**src/rtl/multi_cycle_control.sv**
```systemverilog
// multi_cycle_control
//   Multi-cycle control unit for the MIPS-subset CPU. An FSM steps each
//   instruction through IF/ID/EXE/MEM/WB and drives the datapath selects and
//   write enables from {state, halted, op, zero}. It also counts retired
//   instructions, meaning the number of PCWre pulses.
//
// Ports
//   CLK        in   system clock, rising edge
//   Reset      in   asynchronous active-high reset
//   op[5:0]    in   IR opcode, valid from ID onward
//   zero       in   ALU zero flag, used in EXE_BR only
//   PCWre      out  PC write enable
//   PcSrc[1:0] out  00 PC+4, 01 branch target, 10 jump target
//   InsMemRw   out  instruction memory read
//   IRWre      out  IR load enable
//   ExtSel     out  1 sign-extend, 0 zero-extend
//   ALUSrcA    out  1 shamt, 0 rs
//   ALUSrcB    out  1 immediate, 0 rt
//   ALUOp[2:0] out  ALU function
//   RegDst     out  1 rd, 0 rt
//   RegWre     out  register file write enable
//   mRD, mWR   out  data memory read / write
//   DBDataSrc  out  1 memory data, 0 ALU result on the writeback bus
//   state[2:0] out  current state encoding (debug)
//   retired    out  retired instruction count, wraps at 16 bits
//
// state  | meaning
// -------+-----------------------------------------------
// IF     | fetch, load IR (also reported while halted)
// ID     | decode; j and undefined opcodes retire here
// EXE_LS | address calculation for lw/sw
// MEM    | data memory access; sw retires here
// WB_LD  | load writeback
// EXE_BR | branch compare and retire
// EXE_AL | ALU operation
// WB_AL  | ALU writeback and retire
module multi_cycle_control (
  input  logic        CLK,
  input  logic        Reset,
  input  logic [5:0]  op,
  input  logic        zero,
  output logic        PCWre,
  output logic [1:0]  PcSrc,
  output logic        InsMemRw,
  output logic        IRWre,
  output logic        ExtSel,
  output logic        ALUSrcA,
  output logic        ALUSrcB,
  output logic [2:0]  ALUOp,
  output logic        RegDst,
  output logic        RegWre,
  output logic        mRD,
  output logic        mWR,
  output logic        DBDataSrc,
  output logic [2:0]  state,
  output logic [15:0] retired
);

  typedef enum logic [2:0] {
    S_IF     = 3'b000,
    S_ID     = 3'b001,
    S_EXE_LS = 3'b010,
    S_MEM    = 3'b011,
    S_WB_LD  = 3'b100,
    S_EXE_BR = 3'b101,
    S_EXE_AL = 3'b110,
    S_WB_AL  = 3'b111
  } state_t;

  localparam logic [5:0] OP_ADD  = 6'b000000;
  localparam logic [5:0] OP_ADDI = 6'b000001;
  localparam logic [5:0] OP_SUB  = 6'b000010;
  localparam logic [5:0] OP_SUBI = 6'b000011;
  localparam logic [5:0] OP_ORI  = 6'b010000;
  localparam logic [5:0] OP_AND  = 6'b010001;
  localparam logic [5:0] OP_OR   = 6'b010010;
  localparam logic [5:0] OP_SLL  = 6'b011000;
  localparam logic [5:0] OP_SLT  = 6'b011001;
  localparam logic [5:0] OP_SLTI = 6'b011011;
  localparam logic [5:0] OP_SW   = 6'b100110;
  localparam logic [5:0] OP_LW   = 6'b100111;
  localparam logic [5:0] OP_BEQ  = 6'b110000;
  localparam logic [5:0] OP_BNE  = 6'b110001;
  localparam logic [5:0] OP_J    = 6'b111000;
  localparam logic [5:0] OP_HALT = 6'b111111;

  state_t      state_q;
  logic        halted_q;
  logic [15:0] retired_q;

  logic is_alu, is_ls, is_br, is_j, is_halt;

  // ALU-group select decode, held through EXE_AL and WB_AL
  logic       alu_ext, alu_srca, alu_srcb, alu_regdst;
  logic [2:0] alu_op;

  always_comb begin
    is_alu     = 1'b0;
    alu_ext    = 1'b0;
    alu_srca   = 1'b0;
    alu_srcb   = 1'b0;
    alu_regdst = 1'b0;
    alu_op     = 3'b000;
    case (op)
      OP_ADD:  begin is_alu = 1'b1; alu_regdst = 1'b1; alu_op = 3'b000; end
      OP_ADDI: begin is_alu = 1'b1; alu_srcb = 1'b1; alu_ext = 1'b1; alu_op = 3'b000; end
      OP_SUB:  begin is_alu = 1'b1; alu_regdst = 1'b1; alu_op = 3'b001; end
      OP_SUBI: begin is_alu = 1'b1; alu_srcb = 1'b1; alu_ext = 1'b1; alu_op = 3'b001; end
      OP_ORI:  begin is_alu = 1'b1; alu_srcb = 1'b1; alu_op = 3'b011; end
      OP_AND:  begin is_alu = 1'b1; alu_regdst = 1'b1; alu_op = 3'b100; end
      OP_OR:   begin is_alu = 1'b1; alu_regdst = 1'b1; alu_op = 3'b011; end
      OP_SLL:  begin is_alu = 1'b1; alu_srca = 1'b1; alu_regdst = 1'b1; alu_op = 3'b010; end
      OP_SLT:  begin is_alu = 1'b1; alu_regdst = 1'b1; alu_op = 3'b101; end
      OP_SLTI: begin is_alu = 1'b1; alu_srcb = 1'b1; alu_ext = 1'b1; alu_op = 3'b101; end
      default: ;
    endcase
  end

  assign is_ls   = (op == OP_LW) || (op == OP_SW);
  assign is_br   = (op == OP_BEQ) || (op == OP_BNE);
  assign is_j    = (op == OP_J);
  assign is_halt = (op == OP_HALT);

  always_ff @(posedge CLK or posedge Reset) begin
    if (Reset) begin
      state_q   <= S_IF;
      halted_q  <= 1'b0;
      retired_q <= 16'h0000;
    end else begin
      if (PCWre) retired_q <= retired_q + 16'h0001;
      if (!halted_q) begin
        case (state_q)
          S_IF: state_q <= S_ID;
          S_ID: begin
            if (is_halt) begin
              // halt parks the FSM in the IF slot with the sticky flag set
              halted_q <= 1'b1;
              state_q  <= S_IF;
            end else if (is_br)  state_q <= S_EXE_BR;
            else if (is_alu)     state_q <= S_EXE_AL;
            else if (is_ls)      state_q <= S_EXE_LS;
            else                 state_q <= S_IF;
          end
          S_EXE_LS: state_q <= S_MEM;
          S_MEM:    state_q <= (op == OP_LW) ? S_WB_LD : S_IF;
          S_WB_LD:  state_q <= S_IF;
          S_EXE_BR: state_q <= S_IF;
          S_EXE_AL: state_q <= S_WB_AL;
          S_WB_AL:  state_q <= S_IF;
          default:  state_q <= S_IF;
        endcase
      end
    end
  end

  always_comb begin
    PCWre     = 1'b0;
    PcSrc     = 2'b00;
    InsMemRw  = 1'b0;
    IRWre     = 1'b0;
    ExtSel    = 1'b0;
    ALUSrcA   = 1'b0;
    ALUSrcB   = 1'b0;
    ALUOp     = 3'b000;
    RegDst    = 1'b0;
    RegWre    = 1'b0;
    mRD       = 1'b0;
    mWR       = 1'b0;
    DBDataSrc = 1'b0;
    if (!halted_q) begin
      case (state_q)
        S_IF: begin
          InsMemRw = 1'b1;
          IRWre    = 1'b1;
        end
        S_ID: begin
          InsMemRw = 1'b1;
          if (is_j) begin
            PCWre = 1'b1;
            PcSrc = 2'b10;
          end else if (!(is_alu || is_ls || is_br || is_halt)) begin
            PCWre = 1'b1;  // undefined opcode retires as a NOP
          end
        end
        S_EXE_AL, S_WB_AL: begin
          ExtSel  = alu_ext;
          ALUSrcA = alu_srca;
          ALUSrcB = alu_srcb;
          ALUOp   = alu_op;
          RegDst  = alu_regdst;
          if (state_q == S_WB_AL) begin
            RegWre = 1'b1;
            PCWre  = 1'b1;
          end
        end
        S_EXE_BR: begin
          ExtSel = 1'b1;
          ALUOp  = 3'b001;
          PCWre  = 1'b1;
          if (((op == OP_BEQ) && zero) || ((op == OP_BNE) && !zero)) PcSrc = 2'b01;
        end
        S_EXE_LS, S_MEM, S_WB_LD: begin
          ALUSrcB = 1'b1;
          ExtSel  = 1'b1;
          if (state_q == S_MEM) begin
            if (op == OP_SW) begin
              mWR   = 1'b1;
              PCWre = 1'b1;
            end else begin
              mRD = 1'b1;
            end
          end else if (state_q == S_WB_LD) begin
            mRD       = 1'b1;
            DBDataSrc = 1'b1;
            RegWre    = 1'b1;
            PCWre     = 1'b1;
          end
        end
        default: ;
      endcase
    end
  end

  assign state   = state_q;
  assign retired = retired_q;

endmodule
```
**config.mk**
```make
export PLATFORM = asap7
export DESIGN_NAME = multi_cycle_control
export DESIGN_NICKNAME = d
export VERILOG_FILES = /design/src/rtl/multi_cycle_control.sv
export SDC_FILE = /design/constraint.sdc
export NUM_CORES = 1
export LEC_CHECK = 0
export BUFFER_PORTS_ARGS = -buffer_cell BUFx2_ASAP7_75t_R
export CORE_MARGIN = 1.5
export CORE_UTILIZATION = 30
export CORNER = TC
export CTS_BUF_LIST = BUFx16f_ASAP7_75t_R
export CTS_CLUSTER_SIZE = 10
export DETAILED_ROUTE_END_ITERATION = 8
export GPL_ROUTABILITY_DRIVEN = 0
export PLACE_DENSITY = 0.6
export SYNTH_ARGS = -nofsm -noshare
export SYNTH_HDL_FRONTEND = slang
export SYNTH_SLANG_ARGS = --single-unit
export TNS_END_PERCENT = 50
```
**constraint.sdc**
```tcl
# times in ps, capacitances in fF
create_clock -name CLK -period 840 [get_ports CLK]
set_input_delay 0 -clock CLK [delete_from_list [all_inputs] [get_ports CLK]]
set_output_delay 0 -clock CLK [all_outputs]
set_load 2 [all_outputs]
```
==> results of run 1 <==
-- stage by stage --
| step | hold slack [ps] | instance area [um2] | cells | total power [uW] | util [%] |
|---|---|---|---|---|---|
| finish | 3.771 | 26.94 | 279 | 191.3 | 39.49 |
| global placement | 44.33 | 25.98 | 276 | 157.9 | 38.08 |
| global route | 10.51 | 26.94 | 279 | 199.4 | 39.49 |
| floorplan | 18.73 | 22.26 | 183 | 138.7 | - |
| CTS | 6.601 | 26.94 | 279 | 192.9 | 39.49 |
| detailed placement | 45.72 | 25.98 | 276 | 158.3 | 38.08 |
-- worst max-delay path, cell delays in order (launching register included) --
cell	delay [ps]
DFFASRHQNx1	88
AND3x1	52
INVx2	10
OR4x1	35
OA22x2	48
OR5x1	59
XNOR2x1	14
-- where the power goes --
group,internal [uW],switching [uW]
clock network,24.7,10.1
logic,45.4,49.5
registers,46.3,15.2
total,116,74.8
-- worst max-delay path by stage --
stage,from,endpoint,cells after the start
detailed placement,halted_q,retired[4],6
global route,halted_q,retired[4],6
global placement,halted_q,retired[8],6
finish,halted_q,retired[4],6
CTS,halted_q,retired[4],6
floorplan,state[1],retired[15],9
-- layout make-up --
| cell class | count | area share [%] |
|---|---|---|
| Multi-Input combinational cell | 103 | 41.78 |
| Inverter | 30 | 5.141 |
| Clock buffer | 3 | 3.571 |
| Tie cell | 20 | 3.247 |
| Tap cell | 60 | 6.494 |
| Timing Repair Buffer | 43 | 11.63 |
| Sequential cell | 20 | 28.14 |
-- cell usage after synthesis --
library cell	number
INVx1	27
DFFASRHQNx1	20
AND3x1	10
AO21x1	10
AND2x2	9
OR3x1	8
XNOR2x1	8
OR4x1	7
AND4x1	6
BUFx6f	6
OA211x2	6
OR5x1	6
NOR2x1	5
OAI21x1	5
XNOR2x2	5
AO32x1	4
BUFx2	4
NAND2x1	4
OA21x2	4
AND5x1	2
INVx2	2
INVx4	1
OA22x2	1
OA31x2	1
OR2x2	1
TIEHIx1	1
XOR2x2	1
-- sequential cells by signal, indices dropped and copies added, names as in the netlist --
signal	count
halted_q	1
retired	16
state	3
-- cell families after synthesis --
kind of cell	share of synthesized area (%)
other	0.2041
XOR/XNOR	11.02
AO/OA/AOI/OAI	15.85
flip-flops	35.37
AND/OR/NAND/NOR	25.65
buffers and inverters	11.90
-- per-layer routing --
layer | part of all wire (%) | vias up
M1 | - | 644
M7 | 0 | -
M4 | 6.3 | 35
M6 | 0 | 0
M2 | 38 | 914
M3 | 50 | 100
M5 | 5.7 | 0
==> impl_results.md, run 1 <==
- Share of cells above drive strength 1: 35.16%
- R2R Path End: retired[4]
- Power density over the cells: 7099 nW/um2
- Post-Syn Instances: 164
- Post-detailed-routing wire length: 458 um
- Commonest non-fill, non-tap cell in the layout: BUFx2
- # diodes: 0
- R2r startpoint: halted_q
- Slew Limit Fails: 0
- Hpwl dp: 369.2 um
- Final setup fails: 0
- Clock Skews: 1.629 ps
- Worst Hold Class: input pin to asynchronous set/reset pin
- Max Clock Freq: 3025 MHz
- Vias/cell: 6.068
- Clock latency on the worst-skew pair: 36 ps
- Critical Path AT: 347 ps
- Dpl ws: 506.3 ps
- # fillers: 377
- Core Rows: 30
- Antenna Violating Nets Remaining: 0
- PortBufs: 43
- PostCTS Resize Cnt: 0
- GR M3 Demand/Resource: 8.568%
- Critical path fanouts, max: 17
- Area Overhead vs Synth: 25.71%
- Worst rel slew slack: 48.14%
- GRT overflow: 0
- Reg2Reg Depth: 6
- M2 WL: 174 um
- Status: complete, no violations
- Global-route wire length before repair: 764 um
- Type of origin of the critical path: register
- R2R Setup Slk: 509 ps
- Number of clock sinks: 20
- DRC violations left: 0
- Largest net degree at the start of global routing: 21
- Worst-margin pin slew: 165.9 ps
- M4 wire len: 29 um
- Maximum VDD drop: 1.396 mV
- Cts hold-fix bufs: 0
- Min cycle time layout: 330.5 ps
- IO Count: 44
- Tot GR Track Use: 4.303%
- Unrepaired setup endpoints after global routing: no
- Final WS setup: 509.5 ps
- Most frequent cells in the layout: BUFx2 (43), INVx1 (27), DFFASRHQNx1 (20), TIEHIx1 (20)
- Area leader, netlist: DFFASRHQNx1
- Vias in the first global route: 1547
- Via count: 1693
- CTS Buf Count: 3
- GR peak layer: M2
- Lkg Pwr: 0.02064 uW
- Max-Cap Viols: 0
- Leading post-synthesis cells by cell area: DFFASRHQNx1 (35%), XNOR2x1 (6.5%), INVx1 (5.5%)
- Initial DRC count: 47
- Area occupied by multi-input gates: 11.26 um2
- Post-CTS Setup Repair Bufs: 0
- Post-synthesis sequential area ratio: 35.37%
- DRT Pass-1 Iters: 3
- Clock Pin Slew Worst Setup and Hold Paths: 9 ps
- Starting Density: 31.41%
- Crit. End Element: register
- Distinct cells, synth: 27
- Die Span Y: 11.45 um
- Yosys reg bits: 20
- H-tree depth: 1
- Final TNS setup: 0 ps
- Final Hold Fails: 0
- Netlist Area Pre-Place: 21.43 um2
- Nets: 230
- Width of the chip: 11.45 um
- Die area: 131.1 um2
- WL/cell: 1.642 um
- Clock tree root driver cell: BUFx16f
- Sequential standard cell area: 7.582 um2
- Synth warnings: 1
- M3 routed WL: 228 um
- Final worst path period share: 39.35%
- Share of the synthesized area in the top cell type: 35.37%
- Core region area: 68.23 um2
- Critical Path RT: 856 ps
- GRT M4 Usage: 1.195%
- Kind of critical path: register to register
- CTS max path bufs: 2
- M2 GRT Util: 9.515%
- CTS tree: done
- Avg Inst Size Synth: 0.1307 um2
(Power assumes the default switching activity.)
==> run 2: changes to the inputs <==
==> constraint.sdc (replaced) <==
# times in ps, capacitances in fF
create_clock -name CLK -period 340 [get_ports CLK]
set_input_delay 0 -clock CLK [delete_from_list [all_inputs] [get_ports CLK]]
set_output_delay 0 -clock CLK [all_outputs]
set_load 2 [all_outputs]
==> impl_results.md, run 2 (synthesis gave the netlist of run 1 again) <==
- Number of clock sinks: 20 (unchanged)
- Status: complete, no violations (unchanged)
- Area Overhead vs Synth: 28.16% (was 25.71%)
- R2R Path End: retired[14] (was retired[4])
- Post-CTS Setup Repair Bufs: 0 (unchanged)
- PortBufs: 43 (unchanged)
- CP startpoint: retired[2] (was halted_q)
- CTS tree: done (unchanged)
- Critical Path AT: 314 ps (was 347 ps)
- Kind of critical path: register to register (unchanged)
- Tot GR Track Use: 4.240% (was 4.303%)
- Die Span Y: 11.45 um (unchanged)
- Clock tree root driver cell: BUFx16f (unchanged)
- Via count: 1708 (was 1693)
- M2 WL: 174 um (unchanged)
- DRC violations left: 0 (unchanged)
- CTS Buf Count: 3 (unchanged)
- Critical path fanouts, max: 7 (was 17)
- Vias in the first global route: 1545 (was 1547)
- Final setup fails: 0 (unchanged)
- Type of origin of the critical path: register (unchanged)
- # diodes: 0 (unchanged)
- Share of cells above drive strength 1: 36.89% (was 35.16%)
- Antenna Violating Nets Remaining: 0 (unchanged)
- Clock latency on the worst-skew pair: 36 ps (about the same)
- Dpl ws: 43.71 ps (was 506.3 ps)
- Hpwl dp: 371.4 um (was 369.2 um)
- IO Count: 44 (unchanged)
- Critical Path RT: 358 ps (was 856 ps)
- PostCTS Resize Cnt: 0 (unchanged)
- DRT Pass-1 Iters: 2 (was 3)
- Initial DRC count: 36 (was 47)
- Crit. End Element: register (unchanged)
- Min cycle time layout: 296.2 ps (was 330.5 ps)
- Final TNS setup: 0 ps (unchanged)
- Max Clock Freq: 3377 MHz (was 3025 MHz)
- Clock Pin Slew Worst Setup and Hold Paths: 11 ps (was 9 ps)
- Final WS setup: 43.85 ps (was 509.5 ps)
- WL/cell: 1.625 um (was 1.642 um)
- Hold WS: 4.806 ps (was 3.771 ps)
- H-tree depth: 1 (unchanged)
- Vias/cell: 5.993 (was 6.068)
- R2r startpoint: retired[2] (was halted_q)
- Width of the chip: 11.45 um (unchanged)
- Design Power: 486.4 uW (was 191.3 uW)
- Core region area: 68.23 um2 (unchanged)
- Max-Cap Viols: 0 (unchanged)
- Power density over the cells: 17710 nW/um2 (was 7099 nW/um2)
- Largest net degree at the start of global routing: 21 (unchanged)
- CTS max path bufs: 2 (unchanged)
- Nets: 236 (was 230)
- M3 routed WL: 228 um (unchanged)
- Worst Hold Class: input pin to asynchronous set/reset pin (unchanged)
- Commonest non-fill, non-tap cell in the layout: BUFx2 (unchanged)
- Worst-margin pin slew: 166.3 ps (was 165.9 ps)
- Clock Skews: 2.199 ps (was 1.629 ps)
- Final worst path period share: 87.10% (was 39.35%)
- Most frequent cells in the layout: BUFx2 (43), INVx1 (27), DFFASRHQNx1 (20), TIEHIx1 (20) (unchanged)
- GRT overflow: 0 (unchanged)
- Worst rel slew slack: 48.04% (was 48.14%)
- Final Util: 40.26% (was 39.49%)
- Starting Density: 31.41% (unchanged)
- Unrepaired setup endpoints after global routing: no (unchanged)
- Final Hold Fails: 0 (unchanged)
- Worst setup path endpoint: retired[14] (was retired[4])
- Number of flip-flops under the largest register name: 16 (unchanged)
- Reg2Reg Depth: 4 (was 6)
- Cts hold-fix bufs: 0 (unchanged)
- Maximum VDD drop: 4.401 mV (was 1.396 mV)
- R2R Setup Slk: 44 ps (was 509 ps)
- Slew Limit Fails: 0 (unchanged)
- Post-detailed-routing wire length: 463 um (was 458 um)
- Die area: 131.1 um2 (unchanged)
- Core Rows: 30 (unchanged)
- Lkg Pwr: 0.02147 uW (was 0.02064 uW)
- M4 wire len: 30 um (was 29 um)
- Global-route wire length before repair: 766 um (was 764 um)
==> run 2: cell types whose count changed in the layout (fill, tap and decap cells not counted) <==
cell   before  now
BUFx3       0    6
==> run 2: worst max-delay path, stage by stage (launching register included) <==
cell and delay [ps]:
DFFASRHQNx1 66, OR5x1 64, OR5x1 71, OR4x1 46, XNOR2x2 30
==> run 2: cell type report <==
class | count | area, um2
clock buffer | 3 | 0.9623
fill | 385 | 40.77
inverter | 30 | 1.385
multi-input combinational | 103 | 11.26
sequential | 20 | 7.582
tap | 60 | 1.750
tie | 20 | 0.8748
timing repair buffer | 49 | 3.660
==> run 2: power breakdown <==
part           switching, uW  total, uW  internal, uW
logic                    138        261           123
registers               25.1        139           114
clock network           25.4       86.5          61.1
==> run 2: metal layers <==
layer | up-vias | GRT usage (%) | share of wire, %
M1 | 657 | - | -
M2 | 936 | 9.381 | 38
M3 | 83 | 8.110 | 49
M4 | 32 | 1.524 | 6.5
M5 | 0 | 1.695 | 6.3
M6 | 0 | 0 | 0
M7 | - | 0 | 0
==> run 2: how the worst min path moves through the flow <==
stage	startpoint	to	cells past startpoint
final	Reset	retired[14]	2
after global routing	op[2]	halted_q	3
after detailed placement	Reset	state[0]	2
after floorplan	Reset	halted_q	1
after CTS	Reset	retired[14]	2
after global placement	Reset	state[0]	2
==> run 2: stage by stage <==
stage / instance area (um2) / std cells
4_1_cts: 27.47 / 285
2_1_floorplan: 22.26 / 183
6_report: 27.47 / 285
5_1_grt: 27.47 / 285
3_5_place_dp: 26.51 / 282
3_3_place_gp: 26.51 / 282
==> run 3: changes to the inputs <==
--- a/config.mk
+++ b/config.mk
@@ -12,7 +12,6 @@
 export CTS_BUF_LIST = BUFx16f_ASAP7_75t_R
 export CTS_CLUSTER_SIZE = 10
 export DETAILED_ROUTE_END_ITERATION = 8
-export GPL_ROUTABILITY_DRIVEN = 0
 export PLACE_DENSITY = 0.6
 export SYNTH_ARGS = -nofsm -noshare
 export SYNTH_HDL_FRONTEND = slang
==> constraint.sdc (replaced) <==
# times in ps, capacitances in fF
create_clock -name CLK -period 320 [get_ports CLK]
set_input_delay 0 -clock CLK [delete_from_list [all_inputs] [get_ports CLK]]
set_output_delay 0 -clock CLK [all_outputs]
set_load 2 [all_outputs]
==> impl_results.md, run 3 (synthesis gave the netlist of run 1 again) <==
- Clock tree root driver cell: BUFx16f (unchanged)
- Antenna Violating Nets Remaining: 0 (unchanged)
- Critical Path RT: 339 ps (was 358 ps)
- Most frequent cells in the layout: BUFx2 (43), INVx1 (27), DFFASRHQNx1 (20), TIEHIx1 (20) (unchanged)
- Final Hold Fails: 0 (unchanged)
- GRT overflow: 0 (unchanged)
- CP Buf/Inv Count: 1 (was 0)
- Slowest cell on crit path: DFFASRHQNx1 (was OR5x1)
- R2r startpoint: halted_q (was retired[2])
- PortBufs: 43 (unchanged)
- WL/cell: 1.611 um (was 1.625 um)
- Width of the chip: 11.45 um (unchanged)
- Worst-margin pin slew: 164.7 ps (was 166.3 ps)
- Worst path most repeated cell: OR4x1 (was OR5x1)
- DRT Pass-1 Iters: 4 (was 2)
- IO Count: 44 (unchanged)
- Vias in the first global route: 1631 (was 1545)
- Vias/cell: 6.028 (was 5.993)
- Final TNS setup: 0 ps (unchanged)
- Share of cells above drive strength 1: 37.72% (was 36.89%)
- Clock Skews: 1.864 ps (was 2.199 ps)
- Number of flip-flops under the largest register name: 16 (unchanged)
- Core region area: 68.23 um2 (unchanged)
- # fillers: 374 (was 385)
- Final RePlAce weighted congestion: 0.5208
- R2R Setup Slk: 29 ps (was 44 ps)
- Max-Cap Viols: 0 (unchanged)
- Worst Hold Class: input pin to asynchronous set/reset pin (unchanged)
- Cells along the critical path: AND3x1 -> INVx2 -> OR4x1 -> OA22x2 -> OR4x1 -> XNOR2x2 (was OR5x1 -> OR5x1 -> OR4x1 -> XNOR2x2)
- CTS max path bufs: 2 (unchanged)
- Core Rows: 30 (unchanged)
- Worst path depth: 6 (was 4)
- Worst setup path endpoint: retired[12] (was retired[14])
- Largest net degree at the start of global routing: 21 (unchanged)
- Via count: 1736 (was 1708)
- Post-detailed-routing wire length: 464 um (was 463 um)
- H-tree depth: 1 (unchanged)
- Number of clock sinks: 20 (unchanged)
- Critical path fanouts, max: 17 (was 7)
- Maximum VDD drop: 3.657 mV (was 4.401 mV)
- CTS tree: done (unchanged)
- Tot GR Track Use: 4.313% (was 4.240%)
- Post-CTS Setup Repair Bufs: 0 (unchanged)
- DRC violations left: 0 (unchanged)
- Crit. End Element: register (unchanged)
- Critical Path AT: 310 ps (was 314 ps)
- Unrepaired setup endpoints after global routing: no (unchanged)
- Type of origin of the critical path: register (unchanged)
- Status: complete, no violations (unchanged)
- Final setup fails: 0 (unchanged)
- Power density over the cells: 18790 nW/um2 (was 17710 nW/um2)
- Global-route wire length before repair: 774 um (was 766 um)
- CP startpoint: halted_q (was retired[2])
- PostCTS Resize Cnt: 0 (unchanged)
- Kind of critical path: register to register (unchanged)
- Final worst path period share: 90.96% (was 87.10%)
- Die Span Y: 11.45 um (unchanged)
- Clock latency on the worst-skew pair: 36 ps (about the same)
- Crit-path max cell delay: 58 ps (was 71 ps)
- Nets: 239 (was 236)
- CTS Buf Count: 3 (unchanged)
- Clock Pin Slew Worst Setup and Hold Paths: 10 ps (was 11 ps)
- Initial DRC count: 43 (was 36)
- Cell family with most CP delay: simple AND/OR/NAND/NOR gates (unchanged)
- Slew Limit Fails: 0 (unchanged)
- Cts hold-fix bufs: 0 (unchanged)
- Hpwl dp: 377.8 um (was 371.4 um)
- R2R Path End: retired[12] (was retired[14])
- Starting Density: 31.41% (unchanged)
- Area Overhead vs Synth: 29.39% (was 28.16%)
- Lkg Pwr: 0.02187 uW (was 0.02147 uW)
- Worst rel slew slack: 48.52% (was 48.04%)
- Die area: 131.1 um2 (unchanged)
- Min cycle time layout: 291.1 ps (was 296.2 ps)
- # diodes: 0 (unchanged)
- Reg2Reg Depth: 6 (was 4)
- Commonest non-fill, non-tap cell in the layout: BUFx2 (unchanged)
- Max Clock Freq: 3436 MHz (was 3377 MHz)
- Design Power: 521.0 uW (was 486.4 uW)
[run 3: worst min-delay path by stage]
| stage | startpoint | cells past startpoint | slack [ps] | end |
|---|---|---|---|---|
| 3_3_place_gp | Reset | 2 | 45 | state[0] |
| 2_1_floorplan | Reset | 1 | 19 | halted_q |
| 6_report | Reset | 2 | 2 | retired[13] |
| 3_5_place_dp | Reset | 2 | 45 | retired[14] |
| 4_1_cts | Reset | 2 | 7 | retired[14] |
| 5_1_grt | op[2] | 3 | 8 | halted_q |
[run 3: worst reg2reg max path: cells and delay by family (launching register included)]
family          cells  stage delay (ps)
compound gates      1               49
xor+xnor            1               30
buf+inv             1               11
flops               1               58
simple gates        3              127
[run 3: power by group]
part	switching, uW	internal, uW	total, uW
Sequential	27.8	121	149
Clock	26.6	64.9	91.4
Combinational	146	134	280
[run 3: metrics by stage]
step	cells	hold WS, ps	area (um2)	util [%]	setup slack, ps
after global routing	288	8.422	27.73	40.64	20.06
after detailed placement	285	45.46	26.77	39.23	26.25
after CTS	288	6.573	27.73	40.64	29.12
after global placement	285	45.02	26.77	39.23	31.79
final	288	2.351	27.73	40.64	28.93
after floorplan	183	18.73	22.26	-	20.03
[run 3: area by class of cell]
| cell class | count | area [um2] | area share, % |
|---|---|---|---|
| clock buffer | 3 | 0.9623 | 3.470 |
| inverter | 30 | 1.385 | 4.995 |
| multi-input combinational | 103 | 11.26 | 40.59 |
| sequential | 20 | 7.582 | 27.34 |
| tap | 60 | 1.750 | 6.309 |
| tie | 20 | 0.8748 | 3.155 |
| timing repair buffer | 52 | 3.922 | 14.14 |
[run 3: routing by layer]
| metal | wire length (um) | track usage (%) | part of all wire, % |
|---|---|---|---|
| M2 | 177 | 9.595 | 38 |
| M3 | 233 | 8.614 | 50 |
| M4 | 28 | 1.046 | 6.0 |
| M5 | 25 | 1.695 | 5.4 |
| M6 | 0 | 0 | 0 |
| M7 | 0 | 0 | 0 |
